File: config.mk
export PLATFORM = asap7
export DESIGN_NAME = cla_adder
export DESIGN_NICKNAME = d
export VERILOG_FILES = /design/src/rtl/cla_adder.sv
export SDC_FILE = /design/constraint.sdc
export NUM_CORES = 1
export LEC_CHECK = 0
export CAP_MARGIN = 20
export CELL_PAD_IN_SITES_DETAIL_PLACEMENT = 1
export CELL_PAD_IN_SITES_GLOBAL_PLACEMENT = 1
export CORE_UTILIZATION = 40
export CORNER = BC
export DETAILED_ROUTE_END_ITERATION = 16
export DONT_BUFFER_PORTS = 1
export GPL_TIMING_DRIVEN = 0
export PLACE_DENSITY_LB_ADDON = 0.1
export SYNTH_ARGS = -nofsm -noshare
export SYNTH_HDL_FRONTEND = slang
export SYNTH_SLANG_ARGS = --single-unit
File: constraint.sdc
# times in ps, capacitances in fF
create_clock -name clk -period 195 [get_ports clk]
set_input_delay 19.5 -clock clk [delete_from_list [all_inputs] [get_ports clk]]
set_output_delay 19.5 -clock clk [all_outputs]
set_load 1 [all_outputs]
File: src/rtl/cla_adder.sv
// cla_adder: registered 5-bit unsigned adder.
// Operands are registered, summed by a flat carry-lookahead core, and the
// 5-bit sum plus carry-out are registered again (2-edge latency, 1 add/clk).
module cla_adder (
   input  logic       clk,
   input  logic       rst,
   input  logic [4:0] a,
   input  logic [4:0] b,
   output logic [4:0] sum,
   output logic       cout
);

   localparam int W = 5;

   logic [W-1:0] a_q, b_q;
   logic [W-1:0] g, p;
   logic [W:0]   c;
   logic [W-1:0] s;

   // Stage 1: capture operands; reset clears them so the first
   // post-reset result reads as zero.
   always_ff @(posedge clk) begin
      if (rst) begin
         a_q <= '0;
         b_q <= '0;
      end else begin
         a_q <= a;
         b_q <= b;
      end
   end

   // Per-bit generate and propagate.
   always_comb begin
      g = a_q & b_q;
      p = a_q ^ b_q;
   end

   // Flat lookahead carries: each c[i] is a sum-of-products of g, p and
   // c[0] only, never of an earlier c[i], so there is no ripple path.
   always_comb begin
      logic term;
      c    = '0;
      term = 1'b0;
      c[0] = 1'b0;
      for (int i = 1; i <= W; i++) begin
         for (int j = 0; j < i; j++) begin
            term = g[j];
            for (int k = j + 1; k < i; k++) term = term & p[k];
            c[i] = c[i] | term;
         end
         term = c[0];
         for (int k = 0; k < i; k++) term = term & p[k];
         c[i] = c[i] | term;
      end
   end

   // Sum bits from propagate and lookahead carries.
   always_comb s = p ^ c[W-1:0];

   // Stage 2: register the result; reset takes priority.
   always_ff @(posedge clk) begin
      if (rst) begin
         sum  <= '0;
         cout <= 1'b0;
      end else begin
         sum  <= s;
         cout <= c[W];
      end
   end

endmodule

==> results of run 1 <==
final cells by class:
type                            count  share of cell area
Sequential cell                    16               0.395
Multi-Input combinational cell     22               0.258
Timing Repair Buffer               21               0.129
Tap cell                           34              0.0838
Inverter                           18              0.0715
Buffer                              2              0.0345
Clock buffer                        4              0.0284
repair_timing:
action / 4_1_cts / 5_1_grt
hold buffers: 21 / 0
pin swaps: 0 / 0
hold endpoints to repair: 15 / 0
endpoints found under the setup margin: 1 / 1
setup buffers: 0 / 0
Yosys cell counts:
library cell,instances
AND2x2,1
AND2x4,10
BUFx12f,1
BUFx6f,1
DFFHQNx1,16
FAx1,4
INVx1,17
INVx5,1
NOR2x1,6
XOR2x2,1
logic make-up after synthesis:
group / after synthesis / share of synthesized area
simple gates: 17 / 0.231
buf+inv: 20 / 0.140
fa+ha+maj: 4 / 0.0911
xor+xnor: 1 / 0.0179
flops: 16 / 0.520
per-stage QoR:
stage | worst slack, ps | util
finish | -0.447 | 0.548
floorplan | 1.55 | -
global route | -9.07 | 0.548
CTS | -2.60 | 0.548
global placement | -4.84 | 0.462
detailed placement | -4.84 | 0.462
critical path, delay by kind of cell, from the launching register on:
family / cells / cell delay (ps)
flops: 1 / 44
simple gates: 2 / 24
buf+inv: 3 / 35
fa+ha+maj: 4 / 84
state kept, by name, indices dropped and copies added (netlist names):
| register | cells |
|---|---|
| a_q | 5 |
| b_q | 5 |
| cout | 1 |
| sum | 5 |
power breakdown:
group          internal [µW]  leakage [µW]  switching, µW
clock network           33.2      0.000217           39.2
registers                130       0.00256           2.59
logic                   23.5       0.00466           16.5
per-layer routing:
| metal | part of all wire | routed length (µm) |
|---|---|---|
| M7 | 0 | 0 |
| M3 | 0.43 | 42 |
| M5 | 0.11 | 11 |
| M4 | 0.12 | 12 |
| M2 | 0.31 | 30 |
| M6 | 0 | 0 |
worst max path at each step:
| stage | from | end | slack [ps] | cells after the start |
|---|---|---|---|---|
| 3_5_place_dp | b_q[0]$_SDFF_PP0_ | sum[4]$_SDFF_PP0_ | -5 | 9 |
| 6_report | b_q[0]$_SDFF_PP0_ | sum[4]$_SDFF_PP0_ | -0.4 | 9 |
| 4_1_cts | b_q[0]$_SDFF_PP0_ | sum[4]$_SDFF_PP0_ | -3 | 9 |
| 2_1_floorplan | b_q[0]$_SDFF_PP0_ | sum[4]$_SDFF_PP0_ | 2 | 9 |
| 3_3_place_gp | b_q[0]$_SDFF_PP0_ | sum[4]$_SDFF_PP0_ | -5 | 9 |
| 5_1_grt | b_q[0]$_SDFF_PP0_ | sum[4]$_SDFF_PP0_ | -9 | 9 |
==> summary.txt, run 1 <==
Placed design
  • Area after DPL: 9.96 µm²
  • DP Cell Count: 92
  • Dpl hpwl: 72.4 µm
  • Final GP Congestion: 0.470
  • IO Port Bufs: 0

Layout
  • Most frequent cells in the layout: 24 x BUFx2, 17 x INVx1, 16 x DFFHQNx1, 10 x AND2x4, 6 x NOR2x1
  • Multi-input logic area: 3.05 µm²
  • Filler cells: 150
  • Reg area: 4.67 µm²
  • Commonest non-fill, non-tap cell in the layout: BUFx2
  • Post-layout instance area: 11.8 µm²
  • ANT cells: 0
  • Area added between synthesis and finish: 31.9%
  • Nets@finish: 100
  • Non-filler cells, final: 117
  • Fraction of layout cells with a size suffix above 1: 0.482

Floorplanning
  • Rows: 17
  • DIE WIDTH: 6.73 µm
  • Die ar.: 45.3 µm²
  • IO Count: 18
  • Initial core utilization: 0.416
  • Die Y: 6.73 µm
  • Core area: 21.6 µm²

Clock tree
  • # H-tree levels: 1
  • CTS Buf Count: 3
  • Clk sinks: 16
  • Clock root buffer: BUFx2
  • TritonCTS clock tree: done
  • Max clock buf depth: 2
  • Post-cts sizing count: 0
  • Worst skew pair latency: 32 ps
  • CTS clk-pin slew, worst paths: 21 ps

Timing
  • Fin. Hold Viols: 0
  • Fin crit period: 195 ps
  • Setup TNS: -0.447 ps
  • Clk_skew: 2.14 ps
  • Final setup violation count: 1
  • PnR worst setup slack: -0.447 ps
  • Worst-Margin Slew: 32.4 ps
  • Slew Viols, Final: 0
  • Final hold slack: 5.21 ps
  • RSZ-0062 raised after global routing: true
  • Final worst-path cycle share: 1.00
  • Relative slew slack: 0.899
  • Maximum clock rate: 5120 MHz

Drt
  • Wirelength, routed: 97 µm
  • Router iterations before antenna repair: 2
  • Via count of the routed design: 423
  • DR iter-0 viols: 6
  • Wirelength per Cell: 0.829 µm
  • Routed Antenna Nets: 0
  • Remaining DRCs: 0
  • Vias per cell: 3.62

Yosys
  • Synth area leaders: DFFHQNx1 52%, AND2x4 16%, FAx1 9.1%
  • Post-Syn Nets: 74
  • Yosys warnings: 1
  • Syn Inst Count: 58
  • Mapped Area: 8.97 µm²
  • #FFs+latches synth: 16
  • Area leader, netlist: DFFHQNx1
  • Yosys top cell area share: 0.520
  • Synth Area per Inst: 0.155 µm²
  • Sequential area share after synthesis: 0.520
  • Distinct cells, synth: 10

Min path
  • Hold Path Stages: 3
  • Hold EP: sum[4]$_SDFF_PP0_
  • HP Class: in -> reg
  • Hold wc startpoint: rst

Worst setup path
  • Cells along the critical path: NOR2x1 -> FAx1 -> INVx1 -> FAx1 -> INVx1 -> FAx1 -> INVx1 -> FAx1 -> NOR2x1
  • Crit path top cell by count: FAx1
  • Worst-path fanout max: 2
  • Slowest stage cell, crit path: DFFHQNx1
  • R2r startpoint: b_q[0]$_SDFF_PP0_
  • Critical path endpoint category: flop
  • FF-to-FF path depth: 9
  • RR Endpoint: sum[4]$_SDFF_PP0_
  • CP startpoint kind: flop
  • Worst EP arrival: 220 ps
  • Reg2Reg Setup Slack: -0.4 ps
  • WS Path Type: reg -> reg
  • Critical Path Max Stage Delay: 44 ps
  • CP required: 219 ps

Status
  • Failing checks: negative setup slack
  • Status: complete, but fails checks

Flow run
  • Maxcap violations: 0

GRT
  • First-pass GRT wire length: 186 µm
  • Grt ovf: 0
  • GRT M3 Usage: 0.0674
  • Vias in the first global route: 514
  • Global-route usage over all layers: 0.0360
  • Largest net degree at the start of global routing: 11
  • M2 usage: 0.0536
  • M4 usage: 0.0185
  • Most used routing layer: M3

Pwr
  • Peak supply drop: 0.00519 V
  • Leakage: 0.00745 µW
  • Power density cells: 20800 nW/µm²
  • Total Power: 245 µW
Note: power is estimated with default switching activity, not from simulation.
==> run 2, diff against run 1 <==
--- a/config.mk
+++ b/config.mk
@@ -12,8 +12,9 @@
 export CORNER = BC
 export DETAILED_ROUTE_END_ITERATION = 16
 export DONT_BUFFER_PORTS = 1
+export GPL_ROUTABILITY_DRIVEN = 0
 export GPL_TIMING_DRIVEN = 0
-export PLACE_DENSITY_LB_ADDON = 0.1
+export PLACE_DENSITY = 0.66
 export SYNTH_ARGS = -nofsm -noshare
 export SYNTH_HDL_FRONTEND = slang
 export SYNTH_SLANG_ARGS = --single-unit
==> run 2 against run 1 <==
The run still ends with negative setup slack unresolved. Die area is the same. Critical path depth is the same. Sequential share of layout area up 0.39 points. Highest routed layer unchanged. Critical endpoint unchanged. Combinational power hardly changed. Worst setup slack got worse by 2.6 ps.
==> summary.txt, run 2 (synthesis gave the netlist of run 1 again) <==
Drt
  • Wirelength per Cell: 0.879 µm (was 0.829 µm)
  • Remaining DRCs: 0 (unchanged)
  • DR iter-0 viols: 7 (was 6)
  • Wirelength, routed: 102 µm (was 97 µm)
  • Via count of the routed design: 426 (was 423)
  • Vias per cell: 3.67 (was 3.62)
  • Router iterations before antenna repair: 2 (unchanged)
  • Routed Antenna Nets: 0 (unchanged)

Timing
  • PnR worst setup slack: -3.05 ps (was -0.447 ps)
  • Maximum clock rate: 5050 MHz (was 5120 MHz)
  • Slew Viols, Final: 0 (unchanged)
  • Relative slew slack: 0.896 (was 0.899)
  • Clk_skew: 1.88 ps (was 2.14 ps)
  • Final hold slack: 7.08 ps (was 5.21 ps)
  • Final worst-path cycle share: 1.02 (was 1.00)
  • Fin crit period: 198 ps (was 195 ps)
  • Final setup violation count: 1 (unchanged)
  • RSZ-0062 raised after global routing: true (unchanged)
  • Worst-Margin Slew: 33.4 ps (was 32.4 ps)
  • Fin. Hold Viols: 0 (unchanged)

Floorplanning
  • Die ar.: 45.3 µm² (unchanged)
  • Initial core utilization: 0.416 (unchanged)
  • DIE WIDTH: 6.73 µm (unchanged)
  • Die Y: 6.73 µm (unchanged)
  • Core area: 21.6 µm² (unchanged)
  • Rows: 17 (unchanged)
  • IO Count: 18 (unchanged)

GRT
  • First-pass GRT wire length: 185 µm (was 186 µm)
  • Global-route usage over all layers: 0.0343 (was 0.0360)
  • Largest net degree at the start of global routing: 11 (unchanged)
  • Vias in the first global route: 502 (was 514)
  • Grt ovf: 0 (unchanged)

Clock tree
  • Post-cts sizing count: 0 (unchanged)
  • CTS Buf Count: 3 (unchanged)
  • Max clock buf depth: 2 (unchanged)
  • # H-tree levels: 1 (unchanged)
  • TritonCTS clock tree: done (unchanged)
  • Clk sinks: 16 (unchanged)
  • CTS clk-pin slew, worst paths: 19 ps (was 21 ps)
  • Worst skew pair latency: 31 ps (was 32 ps)
  • Clock root buffer: BUFx2 (unchanged)

Worst setup path
  • CP startpoint kind: flop (unchanged)
  • WS Path Type: reg -> reg (unchanged)
  • Slowest stage cell, crit path: DFFHQNx1 (unchanged)
  • Cells along the critical path: NOR2x1 -> FAx1 -> INVx1 -> FAx1 -> INVx1 -> FAx1 -> INVx1 -> FAx1 -> NOR2x1 (unchanged)
  • Critical Path Max Stage Delay: 43 ps (was 44 ps)
  • Worst EP arrival: 221 ps (was 220 ps)
  • CP required: 218 ps (was 219 ps)
  • Worst-path fanout max: 2 (unchanged)
  • Crit path top cell by count: FAx1 (unchanged)
  • Critical path endpoint category: flop (unchanged)

Layout
  • Most frequent cells in the layout: 24 x BUFx2, 17 x INVx1, 16 x DFFHQNx1, 10 x AND2x4, 6 x NOR2x1 (unchanged)
  • Fin util: 0.543 (was 0.548)
  • Commonest non-fill, non-tap cell in the layout: BUFx2 (unchanged)
  • Fraction of layout cells with a size suffix above 1: 0.476 (was 0.482)
  • Nets@finish: 100 (unchanged)
  • Biggest regs: a_q: 5 flops, b_q: 5 flops, sum: 5 flops (unchanged)
  • Post-layout instance area: 11.7 µm² (was 11.8 µm²)
  • ANT cells: 0 (unchanged)
  • Area added between synthesis and finish: 30.6% (was 31.9%)

Pwr
  • Peak supply drop: 0.00543 V (was 0.00519 V)
  • Power density cells: 19600 nW/µm² (was 20800 nW/µm²)
  • Total Power: 230 µW (was 245 µW)
  • Leakage: 0.00736 µW (was 0.00745 µW)

Flow run
  • Maxcap violations: 0 (unchanged)

Placed design
  • Area after DPL: 9.96 µm² (unchanged)
  • IO Port Bufs: 0 (unchanged)
  • Dpl hpwl: 76.2 µm (was 72.4 µm)

Status
  • Status: complete, but fails checks (unchanged)
  • Failing checks: negative setup slack (unchanged)

Min path
  • HP Class: in -> reg (unchanged)
==> run 2: changes by cell type in the layout (fill, tap and decap cells not counted) <==
cell,change
BUFx4f,-1
==> run 2: power by group <==
part / switching [µW] / internal (µW) / total (µW)
clock network: 35.2 / 21.0 / 56.1
registers: 2.55 / 131 / 133
logic: 16.7 / 23.5 / 40.2
total: 54.5 / 175 / 230
==> run 2: layer usage <==
layer | vias up | track usage | wire, µm
M1 | 194 | - | -
M2 | 205 | 0.0537 | 34
M3 | 20 | 0.0681 | 47
M4 | 7 | 0.0214 | 14
M5 | 0 | 0.0269 | 7
M6 | 0 | 0 | 0
M7 | - | 0 | 0
==> run 2: repair_timing <==
| item | in CTS | in global routing |
|---|---|---|
| hold buffers | 21 | 0 |
| setup endpoints to repair | 1 | 1 |
| setup buffers | 0 | 0 |
| endpoints found under the hold margin | 15 | 0 |
==> run 2: area by class of cell <==
cell class,count,area (µm²)
Sequential cell,16,4.67
Buffer,2,0.408
Timing Repair Buffer,21,1.53
Inverter,18,0.846
Tap cell,34,0.991
Clock buffer,3,0.219
Multi-Input combinational cell,22,3.05
Fill cell,154,9.86
==> run 2: path summary, 6_finish.rpt <==
path,start,to,slack [ps],depth (start not counted)
max,b_q[0]$_SDFF_PP0_,sum[4]$_SDFF_PP0_,-3,9
min,rst,sum[1]$_SDFF_PP0_,7,3
max reg2reg,b_q[0]$_SDFF_PP0_,sum[4]$_SDFF_PP0_,-3,9
min reg2reg,a_q[2]$_SDFF_PP0_,sum[2]$_SDFF_PP0_,55,3
==> run 2: stage by stage <==
| step | cells | TNS (ps) | setup WS, ps |
|---|---|---|---|
| finish | 116 | -3.05 | -3.05 |
| CTS | 116 | -4.45 | -4.45 |
| global route | 116 | -12.4 | -12.4 |
| floorplan | 58 | 0 | 1.55 |
| global placement | 92 | -4.03 | -4.03 |
| detailed placement | 92 | -5.82 | -5.82 |
==> run 2: worst max-delay path, delay by kind of cell, from the launching register on <==
| family | cells | cell delay, ps |
|---|---|---|
| flops | 1 | 43 |
| simple gates | 2 | 25 |
| buf+inv | 3 | 36 |
| fa+ha+maj | 4 | 85 |
==> run 3, diff against run 2 <==
--- a/config.mk
+++ b/config.mk
@@ -14,6 +14,7 @@
 export DONT_BUFFER_PORTS = 1
 export GPL_ROUTABILITY_DRIVEN = 0
 export GPL_TIMING_DRIVEN = 0
+export HOLD_SLACK_MARGIN = 12.0
 export PLACE_DENSITY = 0.66
 export SYNTH_ARGS = -nofsm -noshare
 export SYNTH_HDL_FRONTEND = slang
==> run 3 against run 2 <==
The run still ends with negative setup slack unresolved. Critical endpoint unchanged. Fmax about the same. Combinational power up 15%. Via count up 11%.
==> summary.txt, run 3 (synthesis gave the netlist of run 1 again) <==
Pwr
  • Power density cells: 18800 nW/µm² (was 19600 nW/µm²)
  • Peak supply drop: 0.00547 V (was 0.00543 V)
  • Leakage: 0.00789 µW (was 0.00736 µW)
  • Total Power: 236 µW (was 230 µW)

Drt
  • DR iter-0 viols: 4 (was 7)
  • Vias per cell: 3.69 (was 3.67)
  • Wirelength per Cell: 1.02 µm (was 0.879 µm)
  • Remaining DRCs: 0 (unchanged)
  • Via count of the routed design: 472 (was 426)
  • Router iterations before antenna repair: 2 (unchanged)
  • Wirelength, routed: 131 µm (was 102 µm)
  • Routed Antenna Nets: 0 (unchanged)

Worst setup path
  • CP startpoint kind: flop (unchanged)
  • Crit path top cell by count: FAx1 (unchanged)
  • Cells along the critical path: NOR2x1 -> FAx1 -> INVx1 -> FAx1 -> INVx1 -> FAx1 -> INVx1 -> FAx1 -> NOR2x1 (unchanged)
  • WS Path Type: reg -> reg (unchanged)
  • R2r startpoint: b_q[0]$_SDFF_PP0_ (unchanged)
  • Critical Path Max Stage Delay: 44 ps (was 43 ps)
  • Worst EP arrival: 221 ps (about the same)
  • Critical path endpoint category: flop (unchanged)
  • CP required: 218 ps (about the same)
  • Worst-path fanout max: 2 (unchanged)
  • CP startpoint: b_q[0]$_SDFF_PP0_ (unchanged)
  • Slowest stage cell, crit path: DFFHQNx1 (unchanged)

Min path
  • HP Class: in -> reg (unchanged)
  • Hold wc startpoint: rst (unchanged)

Timing
  • Fin. Hold Viols: 0 (unchanged)
  • Slew Viols, Final: 0 (unchanged)
  • Worst-Margin Slew: 33.5 ps (was 33.4 ps)
  • Relative slew slack: 0.895 (was 0.896)
  • Final hold slack: 18.3 ps (was 7.08 ps)
  • Final setup violation count: 1 (unchanged)
  • RSZ-0062 raised after global routing: true (unchanged)
  • PnR worst setup slack: -3.03 ps (was -3.05 ps)
  • Fin crit period: 198 ps (about the same)
  • Final worst-path cycle share: 1.02 (about the same)
  • Maximum clock rate: 5050 MHz (about the same)
  • Clk_skew: 1.95 ps (was 1.88 ps)

Layout
  • Fin util: 0.584 (was 0.543)
  • Commonest non-fill, non-tap cell in the layout: BUFx2 (unchanged)
  • ANT cells: 0 (unchanged)
  • Area added between synthesis and finish: 40.3% (was 30.6%)
  • Biggest regs: a_q: 5 flops, b_q: 5 flops, sum: 5 flops (unchanged)
  • Filler cells: 163 (was 154)
  • Fraction of layout cells with a size suffix above 1: 0.543 (was 0.476)
  • Most frequent cells in the layout: 36 x BUFx2, 17 x INVx1, 16 x DFFHQNx1, 10 x AND2x4, 6 x NOR2x1 (was 24 x BUFx2, 17 x INVx1, 16 x DFFHQNx1, 10 x AND2x4, 6 x NOR2x1)
  • Post-layout instance area: 12.6 µm² (was 11.7 µm²)
  • Nets@finish: 112 (was 100)

GRT
  • Grt ovf: 0 (unchanged)
  • First-pass GRT wire length: 220 µm (was 185 µm)
  • Global-route usage over all layers: 0.0419 (was 0.0343)
  • Largest net degree at the start of global routing: 11 (unchanged)
  • Vias in the first global route: 567 (was 502)

Placed design
  • Area after DPL: 9.96 µm² (unchanged)
  • Dpl ws: -5.82 ps (unchanged)
  • Dpl hpwl: 76.2 µm (unchanged)
  • IO Port Bufs: 0 (unchanged)

Clock tree
  • Worst skew pair latency: 31 ps (about the same)
  • TritonCTS clock tree: done (unchanged)
  • CTS Buf Count: 3 (unchanged)
  • Postcts setup bufs: 0 (unchanged)
  • CTS clk-pin slew, worst paths: 19 ps (about the same)
  • Clock root buffer: BUFx2 (unchanged)
  • Post-cts sizing count: 0 (unchanged)
  • # H-tree levels: 1 (unchanged)
  • Clk sinks: 16 (unchanged)
  • Max clock buf depth: 2 (unchanged)

Floorplanning
  • Core area: 21.6 µm² (unchanged)
  • Rows: 17 (unchanged)
  • Die Y: 6.73 µm (unchanged)
  • Initial core utilization: 0.416 (unchanged)
  • DIE WIDTH: 6.73 µm (unchanged)
  • IO Count: 18 (unchanged)
  • Die ar.: 45.3 µm² (unchanged)

Flow run
  • Maxcap violations: 0 (unchanged)

Status
  • Failing checks: negative setup slack (unchanged)
  • Status: complete, but fails checks (unchanged)
[run 3: final timing paths]
check / endpoint / slack (ps) / cells past startpoint
max: sum[4]$_SDFF_PP0_ / -3 / 9
min: sum[4]$_SDFF_PP0_ / 18 / 4
max reg2reg: sum[4]$_SDFF_PP0_ / -3 / 9
min reg2reg: sum[2]$_SDFF_PP0_ / 56 / 3
[run 3: report_power, final]
| group | switching (µW) | total, µW | internal (µW) |
|---|---|---|---|
| clock network | 35.6 | 56.5 | 21.0 |
| logic | 18.5 | 46.2 | 27.7 |
| registers | 2.61 | 133 | 131 |
| total | 56.6 | 236 | 179 |
[run 3: metal layers]
metal,vias to the layer above,GRT usage,wire length [µm]
M1,219,-,-
M2,226,0.0705,47
M4,7,0.0194,13
M3,20,0.0850,59
M7,-,0,0
M5,0,0.0318,10
M6,0,0,0
[run 3: repair_timing]
action | 4_1_cts | 5_1_grt
setup endpoints to repair | 1 | 1
endpoints found under the hold margin | 15 | 0
pin swaps | 0 | 0
hold buffers | 33 | 0
[run 3: through the flow]
stage,setup TNS (ps),cells
final,-3.03,128
after global routing,-12.1,128
after CTS,-4.45,128
after detailed placement,-5.82,92
after global placement,-4.03,92
after floorplan,0,58
[run 3: final cells by class]
type	instances	area [µm²]	share of cell area
plain buffers	2	0.408	0.0324
clock buffers	3	0.219	0.0174
inverters	18	0.846	0.0672
multi-input cells	22	3.05	0.242
flip-flops and latches	16	4.67	0.371
well taps	34	0.991	0.0788
repair buffers	33	2.41	0.191
[run 3: critical path: cells and delay by family (launching register included)]
kind,cells,cell delay (ps)
buffers and inverters,3,36
adders and majority gates,4,85
DFF,1,44
and+or+nand+nor,2,25
